--- src/rtl/uart_rx_pkg.sv ---
// Shared definitions for the UART receiver: FSM state encoding and oversampling constants.
package uart_rx_pkg;
  typedef enum logic [1:0] {
    IDLE  = 2'b00,
    START = 2'b01,
    DATA  = 2'b10,
    STOP  = 2'b11
  } rx_state_e;

  localparam int OVERSAMPLE = 16;
  localparam int MID_TICK   = 7;
endpackage

--- src/rtl/rx_sync2.sv ---
// Two-flop synchronizer for the asynchronous serial line; resets to the idle-high level.
module rx_sync2 (
  input  logic clk,
  input  logic rst,
  input  logic d,
  output logic q
);
  logic meta;

  always_ff @(posedge clk or negedge rst) begin
    if (!rst) begin
      meta <= 1'b1;
      q    <= 1'b1;
    end else begin
      meta <= d;
      q    <= meta;
    end
  end
endmodule

--- src/rtl/uart_rx.sv ---
// UART receiver with 16x oversampling: start detect, mid-bit LSB-first data capture,
// stop-bit check, registered one-cycle done pulse with word and framing-error flag.
module uart_rx
  import uart_rx_pkg::*;
#(
  parameter int D_BIT   = 8,
  parameter int SB_TICK = 16
) (
  input  logic             clk,
  input  logic             rst,
  input  logic             rx,
  input  logic             s_tick,
  output logic [D_BIT-1:0] dout,
  output logic             rx_done_tick,
  output logic             frame_err
);
  localparam int NW = (D_BIT > 1) ? $clog2(D_BIT) : 1;
  localparam logic [4:0]    S_MID  = 5'(MID_TICK);
  localparam logic [4:0]    S_BIT  = 5'(OVERSAMPLE - 1);
  localparam logic [4:0]    S_STOP = 5'(SB_TICK - 1);
  localparam logic [NW-1:0] N_LAST = NW'(D_BIT - 1);

  logic rx_s;

  rx_sync2 u_sync (
    .clk (clk),
    .rst (rst),
    .d   (rx),
    .q   (rx_s)
  );

  rx_state_e        state, state_n;
  logic [4:0]       s, s_n;
  logic [NW-1:0]    n, n_n;
  logic [D_BIT-1:0] b, b_n;
  logic             stop_s, stop_n;
  logic [D_BIT-1:0] dout_n;
  logic             fe_n, done_n;

  always_ff @(posedge clk or negedge rst) begin
    if (!rst) begin
      state        <= IDLE;
      s            <= '0;
      n            <= '0;
      b            <= '0;
      stop_s       <= 1'b0;
      dout         <= '0;
      frame_err    <= 1'b0;
      rx_done_tick <= 1'b0;
    end else begin
      state        <= state_n;
      s            <= s_n;
      n            <= n_n;
      b            <= b_n;
      stop_s       <= stop_n;
      dout         <= dout_n;
      frame_err    <= fe_n;
      rx_done_tick <= done_n;
    end
  end

  always_comb begin
    state_n = state;
    s_n     = s;
    n_n     = n;
    b_n     = b;
    stop_n  = stop_s;
    dout_n  = dout;
    fe_n    = frame_err;
    done_n  = 1'b0;
    case (state)
      // start detection is level based and runs every clk, not only on ticks
      IDLE: begin
        if (!rx_s) begin
          state_n = START;
          s_n     = '0;
        end
      end
      START: begin
        if (s_tick) begin
          if (s == S_MID) begin
            if (!rx_s) begin
              state_n = DATA;
              s_n     = '0;
              n_n     = '0;
            end else begin
              state_n = IDLE;
            end
          end else begin
            s_n = s + 5'd1;
          end
        end
      end
      DATA: begin
        if (s_tick) begin
          if (s == S_BIT) begin
            s_n = '0;
            b_n = {rx_s, b[D_BIT-1:1]};
            if (n == N_LAST) state_n = STOP;
            else             n_n     = n + 1'b1;
          end else begin
            s_n = s + 5'd1;
          end
        end
      end
      STOP: begin
        if (s_tick) begin
          if (s == S_STOP) begin
            state_n = IDLE;
            done_n  = 1'b1;
            dout_n  = b;
            fe_n    = ~stop_s;
          end else begin
            s_n = s + 5'd1;
            if (s == S_MID) stop_n = rx_s;
          end
        end
      end
      default: state_n = IDLE;
    endcase
  end
endmodule
--- config.mk ---
export PLATFORM = ihp-sg13g2
export DESIGN_NAME = uart_rx
export DESIGN_NICKNAME = d
export VERILOG_FILES = /design/src/rtl/uart_rx_pkg.sv /design/src/rtl/rx_sync2.sv /design/src/rtl/uart_rx.sv
export SDC_FILE = /design/constraint.sdc
export NUM_CORES = 1
export LEC_CHECK = 0
export ABC_AREA = 1
export BUFFER_PORTS_ARGS = -buffer_cell sg13g2_buf_2
export CAP_MARGIN = 20
export CORE_MARGIN = 17
export CORE_UTILIZATION = 55
export DETAILED_ROUTE_END_ITERATION = 6
export HOLD_SLACK_MARGIN = 0.1
export PLACE_DENSITY = 0.87
export SYNTH_ARGS = -nofsm -noshare
export SYNTH_HDL_FRONTEND = slang
export SYNTH_SLANG_ARGS = --single-unit
--- constraint.sdc ---
create_clock -name clk -period 1.21 [get_ports clk]
set_input_delay 0.3025 -clock clk [delete_from_list [all_inputs] [get_ports clk]]
set_output_delay 0.3025 -clock clk [all_outputs]
set_load 0.01 [all_outputs]
==> results of run 1 <==
==> per-layer routing <==
metal,vias to the layer above,share of wire,track usage
Metal1,666,-,-
Metal2,535,0.56,0.1655
Metal3,31,0.40,0.08418
Metal4,2,0.040,0.0009017
Metal5,-,0.0031,0
==> flip-flops by register name, summed over array words and instances (netlist names) <==
name          count
b                 8
dout              8
frame_err         1
n                 3
rx_done_tick      1
s                 5
state             2
stop_s            1
u_sync.meta       1
u_sync.q          1
==> worst max path at each step <==
stage                          from                    to  slack (ps)
2_1_floorplan      s[0]$_DFFE_PN0P_      b[7]$_DFFE_PN0P_         160
3_3_place_gp                 s_tick   dout[7]$_DFFE_PN0P_         120
3_5_place_dp       s[0]$_DFFE_PN0P_      n[1]$_DFFE_PN0P_          70
4_1_cts            s[0]$_DFFE_PN0P_      n[1]$_DFFE_PN0P_          50
5_1_grt        state[1]$_DFFE_PN0P_  state[0]$_DFFE_PN0P_         -20
6_report           s[0]$_DFFE_PN0P_  state[1]$_DFFE_PN0P_         110
==> worst max-delay path, delay by kind of cell, from the launching register on <==
kind / cells / cell delay [ps]
buffers and inverters: 1 / 110
flip-flops: 1 / 230
AND/OR/NAND/NOR: 7 / 630
==> area by class of cell <==
type | instances | share of cell area
timing repair buffer | 35 | 0.09349
inverter | 22 | 0.03981
sequential | 31 | 0.5048
multi-input combinational | 121 | 0.3329
clock buffer | 9 | 0.02714
clock inverter | 1 | 0.001809
==> layout by cell type, fill, tap and decap left out, types with 2 or more instances in the layout <==
| cell | count |
|---|---|
| nand2_1 | 56 |
| buf_2 | 24 |
| nor3_1 | 2 |
| nor2_1 | 16 |
| nand2b_1 | 2 |
| nand3_1 | 11 |
| dfrbpq_1 | 31 |
| inv_1 | 23 |
| a21oi_1 | 3 |
| nand2_2 | 2 |
| buf_1 | 20 |
| nor2_2 | 2 |
| o21ai_1 | 21 |
==> through the flow <==
stage	instance area, um^2	instances	utilization	worst slack, ps
floorplan	2678	177	-	164.3
finish	3008	219	0.6773	105.4
global route	3008	219	0.6773	-20.38
detailed placement	2847	201	0.6409	72.00
global placement	2847	201	0.6409	123.8
CTS	2934	211	0.6605	52.01
==> power groups by stage <==
stage                     Sequential [mW]  Clock [mW]  Combinational [mW]
after floorplan                      1.59           0               0.308
after global placement               1.60           0               0.379
after detailed placement             1.61           0               0.403
after CTS                            1.59       0.379               0.403
after global routing                 1.60       0.433               0.489
final                                1.59       0.369               0.419
==> cell families after synthesis <==
logic type / share of synthesized area
AO/OA/AOI/OAI: 0.08130
XOR/XNOR: 0.005420
buffers and inverters: 0.06436
flip-flops: 0.5671
multiplexers: 0.007453
AND/OR/NAND/NOR: 0.2744
==> repair_timing <==
action                                  in CTS  in global routing
endpoints found under the setup margin       0                 17
setup buffers                                0                  8
resized for setup                            0                  5
==> run metrics, run 1 <==
synthesized area=2678 um^2; Synth area leader=dfrbpq_1; H-Tree Depth=3; WHS=174.4 ps; cts bufs inserted=9; crit-path max FO=5; pwr/cell area=approximately 790 nW/um^2; vias in the first global route=1200; initial antenna violation count=0; ys flop type=dfrbpq_1; Worst Hold Class=input pin to register; initial core utilization=0.6029; Sw Share=0.2352; Period minus WS final=1105 ps; share of power burned in registers=0.669; ANT cells=0; WL final=4.225 mm; Ys Warns=1; Post-Synthesis Cells=177; Die Height=103.8 um; die width=103.8 um; total clock sinks=31; CTS Hold Bufs=0; count leader, synth=nand2_1; Area Overhead vs Synth=12.33%; Setup Viol. Count Final=0; WL/cell=19.29 um; max-fanout violation count=0; dpl hpwl=3.209 mm; list of most frequent post-synthesis cells=57 x nand2_1, 31 x dfrbpq_1, 22 x inv_1, 21 x o21ai_1, 18 x nor2_1; wire length on Metal2=between 2 and 2.5 mm; fillers=213; nets=224; fin crit share=0.9129; Most common cell on crit path=nand2_1; root buffer cell=buf_2; CP max stage cell=dfrbpq_1; combinational share of power=0.176; row cnt=17; Pleak=104.5 nW; global route overflow=0; fraction of layout cells with a size suffix above 1=0.1416; DR pass1 iterations=4; Critical Setup Path Class=register to register; # DRC=0; CORE AREA=4442 um^2; Arr. time, crit path=1210 ps; mean number of vias per cell=between 5 and 6; Routed Antenna Nets=0; Max clock buf depth=2; fmax=between 900 and 1000 MHz; hold wc startpoint=rx; gr usage total=0.05998; FF/Latch Area=between 1500 and 2000 um^2; Worst R2R Setup Slack=110 ps; Worst R2R Start=s[0]$_DFFE_PN0P_; Register-to-Register Path Depth=8; post-synthesis register bit count=31; Mapped Avg Cell Area=between 15 and 20 um^2; tap cells=0; GP Congestion=0.4534; total negative slack=0 ps; top post-synthesis cells by area=dfrbpq_1 57%, nand2_1 15%, o21ai_1 7.1%; Psw=0.5599 mW; clock slew at reported path FFs=60 ps; drt initial violations=57; Clock Latency Late Sink=230 ps; Post-Syn Nets=181; Worst setup EP type=register; Rel. slew slack=0.9187; Max IR drop VDD=13.89 mV; I/O pin count=14; number of max-cap violations=0; Multi-input gate area=1002 um^2; Slew @ Worst Pin=203.8 ps; global-route wire length before repair=6.998 mm; hold path cells=2; sequential fraction of the synthesis area=0.5671; Hold Crit Endpoint=u_sync.meta$_DFF_PN1_; CTS tree=done; Yosys cell types=17; Pins Over Slew Limit=0; Critical R2R Capture=state[1]$_DFFE_PN0P_; Clk pwr share=0.155; total power=between 2 and 2.5 mW; Worst path max stage delay=230 ps; Req. time, crit path=1320 ps; Final Hold Fails=0; IO Port Bufs=13; internal power component=1.821 mW; Total Die Area=10770 um^2; Metal3 routed WL=between 1.5 and 2 mm; Critical Path Source Type=register; largest net degree at the start of global routing=9; post-synth top area share=0.5671; vias=1234; outcome=complete, no violations; Critical Path, Cell by Cell=nand3_1 -> buf_1 -> nor2b_2 -> nor2_1 -> nor2_1 -> nand2_1 -> nand2_1 -> nand2_1; Setup Skew=approximately 9.6 ps; routed wl Metal4=171 um
Power figures use the tool's default switching activity.
==> inputs of run 2 (changes only) <==
--- a/config.mk
+++ b/config.mk
@@ -5,14 +5,13 @@
 export SDC_FILE = /design/constraint.sdc
 export NUM_CORES = 1
 export LEC_CHECK = 0
-export ABC_AREA = 1
 export BUFFER_PORTS_ARGS = -buffer_cell sg13g2_buf_2
 export CAP_MARGIN = 20
 export CORE_MARGIN = 17
 export CORE_UTILIZATION = 55
 export DETAILED_ROUTE_END_ITERATION = 6
 export HOLD_SLACK_MARGIN = 0.1
-export PLACE_DENSITY = 0.87
+export PLACE_DENSITY = 0.88
 export SYNTH_ARGS = -nofsm -noshare
 export SYNTH_HDL_FRONTEND = slang
 export SYNTH_SLANG_ARGS = --single-unit
==> run 2 against run 1 <==
Clock skew shrank 0.83 ps; sequential share of layout area grew 3.2 points; via count shrank 11%; design area shrank 5.9%; critical path depth shrank 2; total power shrank 7.8%; utilization shrank 2.2 points; global-route usage grew 0.15 points; die area shrank 3.9%; first-iteration DRC count grew 32%; register-to-register slack lost 40 ps; synthesized area shrank 5.8%; largest cell class unchanged; largest power group unchanged.
==> run metrics, run 2 <==
initial antenna violation count=0; list of most frequent post-synthesis cells=31 x dfrbpq_1, 17 x mux2_1, 12 x o21ai_1, 9 x inv_1, 9 x nand2_1; CTS tree=done; pwr/cell area=776.0 nW/um^2; Slew @ Worst Pin=282.5 ps; Worst Hold Class=input pin to register; Arr. time, crit path=between 1000 and 1500 ps; Area Overhead vs Synth=12.15%; I/O pin count=14; Die Height=101.7 um; Sw Share=0.1946; Worst path max stage delay=230 ps; fin crit share=0.9440; most frequent cells in the layout=31 x dfrbpq_1, 24 x buf_2, 17 x mux2_1; root buffer cell=buf_2; mux contribution to synthesized area=0.1222; Pins Over Slew Limit=0; Worst R2R Setup Slack=slightly below 70 ps; row cnt=17; Critical Path, Cell by Cell=nand3_1 -> buf_1 -> nor3_2 -> and3_1 -> buf_8 -> mux2_1; WL/cell=between 20 and 30 um; Clock Latency Late Sink=~240 ps; Worst setup EP type=register; Yosys cell types=21; gr usage total=0.06152; Place WS=-70.47 ps; Register-to-Register Path Depth=6; WL final=about 4 mm; largest registers=b (8), dout (8), s (5); post-synthesis compound-gate area fraction=0.1027; Synth area leader=dfrbpq_1; Clk pwr share=0.167; Critical Setup Path Class=register to register; # DRC=0; ys flop type=dfrbpq_1; fillers=approximately 220; GP Congestion=0.4793; post-synthesis xor/xnor area fraction=0; synthesized area=2524 um^2; Multi-input gate area=914.5 um^2; drt initial violations=75; WHS=172.7 ps; main combinational cell family by area after synthesis=simple AND/OR/NAND/NOR gates; Worst R2R Start=s[2]$_DFFE_PN0P_; share of power burned in registers=0.729; internal power component=1.769 mW; vias in the first global route=roughly 1100; Routed Antenna Nets=0; clock slew at reported path FFs=50 ps; H-Tree Depth=3; Setup Skew=8.777 ps; Post-Syn Nets=129; CORE AREA=4318 um^2; mean number of vias per cell=6.912; largest net degree at the start of global routing=9; setup ws final=67.78 ps; Hold Crit Endpoint=u_sync.meta$_DFF_PN1_; ANT cells=0; total clock sinks=31; simple-gate share of the synthesized area=0.1330; outcome=complete, no violations; count leader, synth=dfrbpq_1; Max clock buf depth=2; combinational share of power=0.104; Setup Viol. Count Final=0; Critical R2R Capture=b[1]$_DFFE_PN0P_; FF/Latch Area=1519 um^2; DR pass1 iterations=4; IO Port Bufs=13; most common cell after layout, fill and taps aside=dfrbpq_1; Final Hold Fails=0; tap cells=0; post-synth top area share=0.6018; cts bufs inserted=9; Max IR drop VDD=6.193 mV; Psw=0.4273 mW; global route overflow=0; max-fanout violation count=0; hold path cells=2; number of max-cap violations=0; CP max stage cell=dfrbpq_1; initial core utilization=0.5845; CP startpoint=s[2]$_DFFE_PN0P_; Period minus WS final=1142 ps; die width=101.7 um; fraction of layout cells with a size suffix above 1=0.1824; fmax=slightly below 900 MHz; hold wc startpoint=rx; vias=1099; Critical Path Source Type=register; Rel. slew slack=0.8873; Post-Synthesis Cells=125; global-route wire length before repair=6.955 mm; Total Die Area=10350 um^2; top post-synthesis cells by area=dfrbpq_1 60%, mux2_1 12%, o21ai_1 4.3%; sequential fraction of the synthesis area=0.6018; Mapped Avg Cell Area=slightly above 20 um^2; Ys Warns=1; Pleak=106.4 nW; dpl hpwl=3.010 mm; post-synthesis register bit count=31; Req. time, crit path=approximately 1300 ps; nets=roughly 160; crit-path max FO=8
[run 2: worst max-delay path: cells and delay by family, from the launching register on]
kind | cells | cell delay (ps)
AND/OR/NAND/NOR | 3 | 420
flip-flops | 1 | 230
buffers and inverters | 2 | 210
multiplexers | 1 | 150
[run 2: cell families (layout without fill, tap and decap cells)]
family,Yosys count,count (layout)
buffers and inverters,14,48
muxes,17,17
DFF,31,31
AOI/OAI and AO/OA,27,27
and+or+nand+nor,36,36
[run 2: area by class of cell]
type | count | area share
Clock buffer | 9 | 0.02885
Clock inverter | 1 | 0.001923
Inverter | 9 | 0.01731
Multi-Input combinational cell | 80 | 0.3231
Sequential cell | 31 | 0.5365
Timing Repair Buffer | 29 | 0.09231
[run 2: timing repair]
action / 4_1_cts / 5_1_grt
pin swaps: 2 / 1
endpoints found under the hold margin: 0 / 0
hold buffers: 0 / 0
endpoints found under the setup margin: 11 / 23
setup buffers: 0 / 3
cloned: 0 / 0
resized for setup: 2 / 2
[run 2: through the flow]
step | power (mW) | utilization | setup TNS (ps) | instances | instance area [um^2]
6_report | 2.196 | 0.6555 | 0 | 159 | 2830
5_1_grt | 2.286 | 0.6555 | -14.84 | 159 | 2830
4_1_cts | 2.197 | 0.6487 | 0 | 156 | 2801
3_5_place_dp | 1.834 | 0.6261 | -267.3 | 146 | 2703
3_3_place_gp | 1.809 | 0.6261 | 0 | 146 | 2703
2_1_floorplan | 1.748 | - | 0 | 125 | 2524
[run 2: how the worst max path moves through the flow]
stage | endpoint | slack [ps] | cells past startpoint
4_1_cts | dout[7]$_DFFE_PN0P_ | 4 | 5
6_report | b[1]$_DFFE_PN0P_ | 70 | 6
3_5_place_dp | n[2]$_DFFE_PN0P_ | -70 | 6
2_1_floorplan | dout[0]$_DFFE_PN0P_ | 90 | 5
5_1_grt | n[2]$_DFFE_PN0P_ | -10 | 6
3_3_place_gp | n[2]$_DFFE_PN0P_ | 10 | 6
[run 2: layer usage]
| metal | vias up | global-route usage | wire [um] |
|---|---|---|---|
| Metal1 | 539 | - | - |
| Metal5 | - | 0 | 5 |
| Metal2 | 481 | 0.1703 | 2067 |
| Metal4 | 2 | 0.001415 | 299 |
| Metal3 | 77 | 0.08667 | 1704 |
[run 2: power by group through the flow]
stage          Combinational [mW]  Sequential, mW  Clock, mW
5_1_grt                     0.254            1.61      0.422
3_5_place_dp                0.214            1.62          0
3_3_place_gp                0.197            1.61          0
4_1_cts                     0.220            1.60      0.377
2_1_floorplan               0.160            1.59          0
6_report                    0.228            1.60      0.366
==> inputs of run 3 (changes only) <==
==> constraint.sdc (replaced) <==
create_clock -name clk -period 1.1 [get_ports clk]
set_input_delay 0.275 -clock clk [delete_from_list [all_inputs] [get_ports clk]]
set_output_delay 0.275 -clock clk [all_outputs]
set_load 0.01 [all_outputs]
==> run 3 against run 2 <==
The run now ends with setup timing unresolved; global-route usage grew 0.24 points; die area is the same; largest cell class unchanged; utilization grew 5.2 points; highest routed layer unchanged; design area grew 7.9%; sequential cell count is the same; first-iteration DRC count grew 36%; hold slack lost 33 ps; via count grew 9.7%; critical path depth grew 1; largest power group unchanged; sequential share of layout area shrank 3.7 points; routed wire length grew 15%.
==> run metrics, run 3 (synthesis results as in run 2) <==
Worst R2R Start=s[1]$_DFFE_PN0P_; row cnt=17; global-route wire length before repair=7.185 mm; final non-filler cell area=approximately 3100 um^2; CORE AREA=4318 um^2; initial antenna violation count=0; Max clock buf depth=2; setup ws final=-86.71 ps; gr usage total=0.06391; die width=101.7 um; ANT cells=0; root buffer cell=buf_2; mean number of vias per cell=6.737; initial core utilization=0.5845; CTS Hold Bufs=0; number of max-cap violations=0; Period minus WS final=1187 ps; Final Core Density=0.7076; largest registers=b (8), dout (8), s (5); vias in the first global route=1119; crit-path max FO=4; Critical Path, Cell by Cell=nand3_1 -> buf_2 -> nor4_2 -> nand3_1 -> buf_4 -> buf_2 -> mux2_1; fmax=842.7 MHz; fraction of layout cells with a size suffix above 1=0.2514; largest net degree at the start of global routing=9; RSZ-0062 raised after global routing=yes; WHS=around 140 ps; Metal3 routed WL=approximately 1.9 mm; IO Port Bufs=13; vias=1206; Req. time, crit path=1220 ps; WL/cell=26.19 um; most frequent cells in the layout=30 x buf_2, 27 x dfrbpq_1, 24 x buf_1; max-fanout violation count=0; Arr. time, crit path=1300 ps; Critical Path Source Type=register; area post-placement=2760 um^2; WL final=4.688 mm; fillers=approximately 180; global route overflow=0; cell total after placement=152; Area Overhead vs Synth=21.06%; nets=178; Final Hold Fails=0; tap cells=0; I/O pin count=14; Die Height=101.7 um; Worst setup EP type=register; Critical R2R Capture=dout[7]$_DFFE_PN0P_; Critical Setup Path Class=register to register; Routed Antenna Nets=0; clock slew at reported path FFs=60 ps; drt initial violations=102; Worst Hold Class=input pin to register; pwr/cell area=841.6 nW/um^2; routed wl Metal4=398 um; # DRC=0; hold wc startpoint=rx; Max IR drop VDD=4.799 mV; Register-to-Register Path Depth=7; Total Die Area=10350 um^2; CTS tree=done; GP Congestion=0.4825; Setup Skew=roughly 15 ps; Worst R2R Setup Slack=-90 ps; cts bufs inserted=9; highest metal used=Metal5; Pins Over Slew Limit=0; H-Tree Depth=3; total clock sinks=31; CP max stage cell=dfrbpq_2; hold path cells=2; Pleak=100.8 nW; Place WS=-138.7 ps; wire length on Metal2=2.413 mm; Hold Crit Endpoint=u_sync.meta$_DFF_PN1_; DR pass1 iterations=4; Rel. slew slack=0.8752; dpl hpwl=~3.1 mm; outcome=finished with violations; total power=between 2 and 3 mW; Worst path max stage delay=220 ps; total negative slack=-1068 ps; failing checks=setup timing; Setup Viol. Count Final=22; Slew @ Worst Pin=312.8 ps; fin crit share=1.079; Layout Cells excl Fill=179; Clock Latency Late Sink=240 ps; most common cell after layout, fill and taps aside=buf_2
-- run 3: worst max-delay path by stage --
stage               slack (ps)                   to        startpoint  depth (start not counted)
CTS                        0.5     s[0]$_DFFE_PN0P_  s[1]$_DFFE_PN0P_                          7
global route              -140  dout[4]$_DFFE_PN0P_  s[1]$_DFFE_PN0P_                          7
detailed placement        -140     n[2]$_DFFE_PN0P_            s_tick                          6
global placement           -20     n[2]$_DFFE_PN0P_            s_tick                          6
finish                     -90  dout[7]$_DFFE_PN0P_  s[1]$_DFFE_PN0P_                          7
floorplan                    3  dout[0]$_DFFE_PN0P_  s[2]$_DFFE_PN0P_                          5
-- run 3: worst max-delay path: cells and delay by family (launching register included) --
family                 cells  cell delay (ps)
muxes                      1              130
buffers and inverters      3              320
and+or+nand+nor            3              390
DFF                        1              220
-- run 3: per-layer routing --
| metal | GRT usage | vias up |
|---|---|---|
| Metal4 | 0.002358 | 2 |
| Metal1 | - | 575 |
| Metal5 | 0 | - |
| Metal3 | 0.08736 | 70 |
| Metal2 | 0.1797 | 559 |
-- run 3: cell type report --
type,count,area [um^2],area share
clock buffers,15,125.2,0.04097
clock inverters,1,5.443,0.001781
inverters,9,48.99,0.01603
multi-input cells,80,943.5,0.3088
flip-flops and latches,31,1526,0.4994
repair buffers,43,406.4,0.1330
-- run 3: timing repair --
| action | CTS | global route |
|---|---|---|
| endpoints found under the setup margin | 11 | 26 |
| endpoints found under the hold margin | 0 | 0 |
| pin swaps | 0 | 13 |
| gates cloned | 0 | 0 |
| setup buffers | 0 | 11 |
| resized for setup | 2 | 11 |
-- run 3: power breakdown --
part	switching, mW	total [mW]	internal [mW]
combinational	0.176	0.315	0.139
sequential	0.0860	1.76	1.68
clock	0.268	0.491	0.224
total	0.530	2.57	2.04
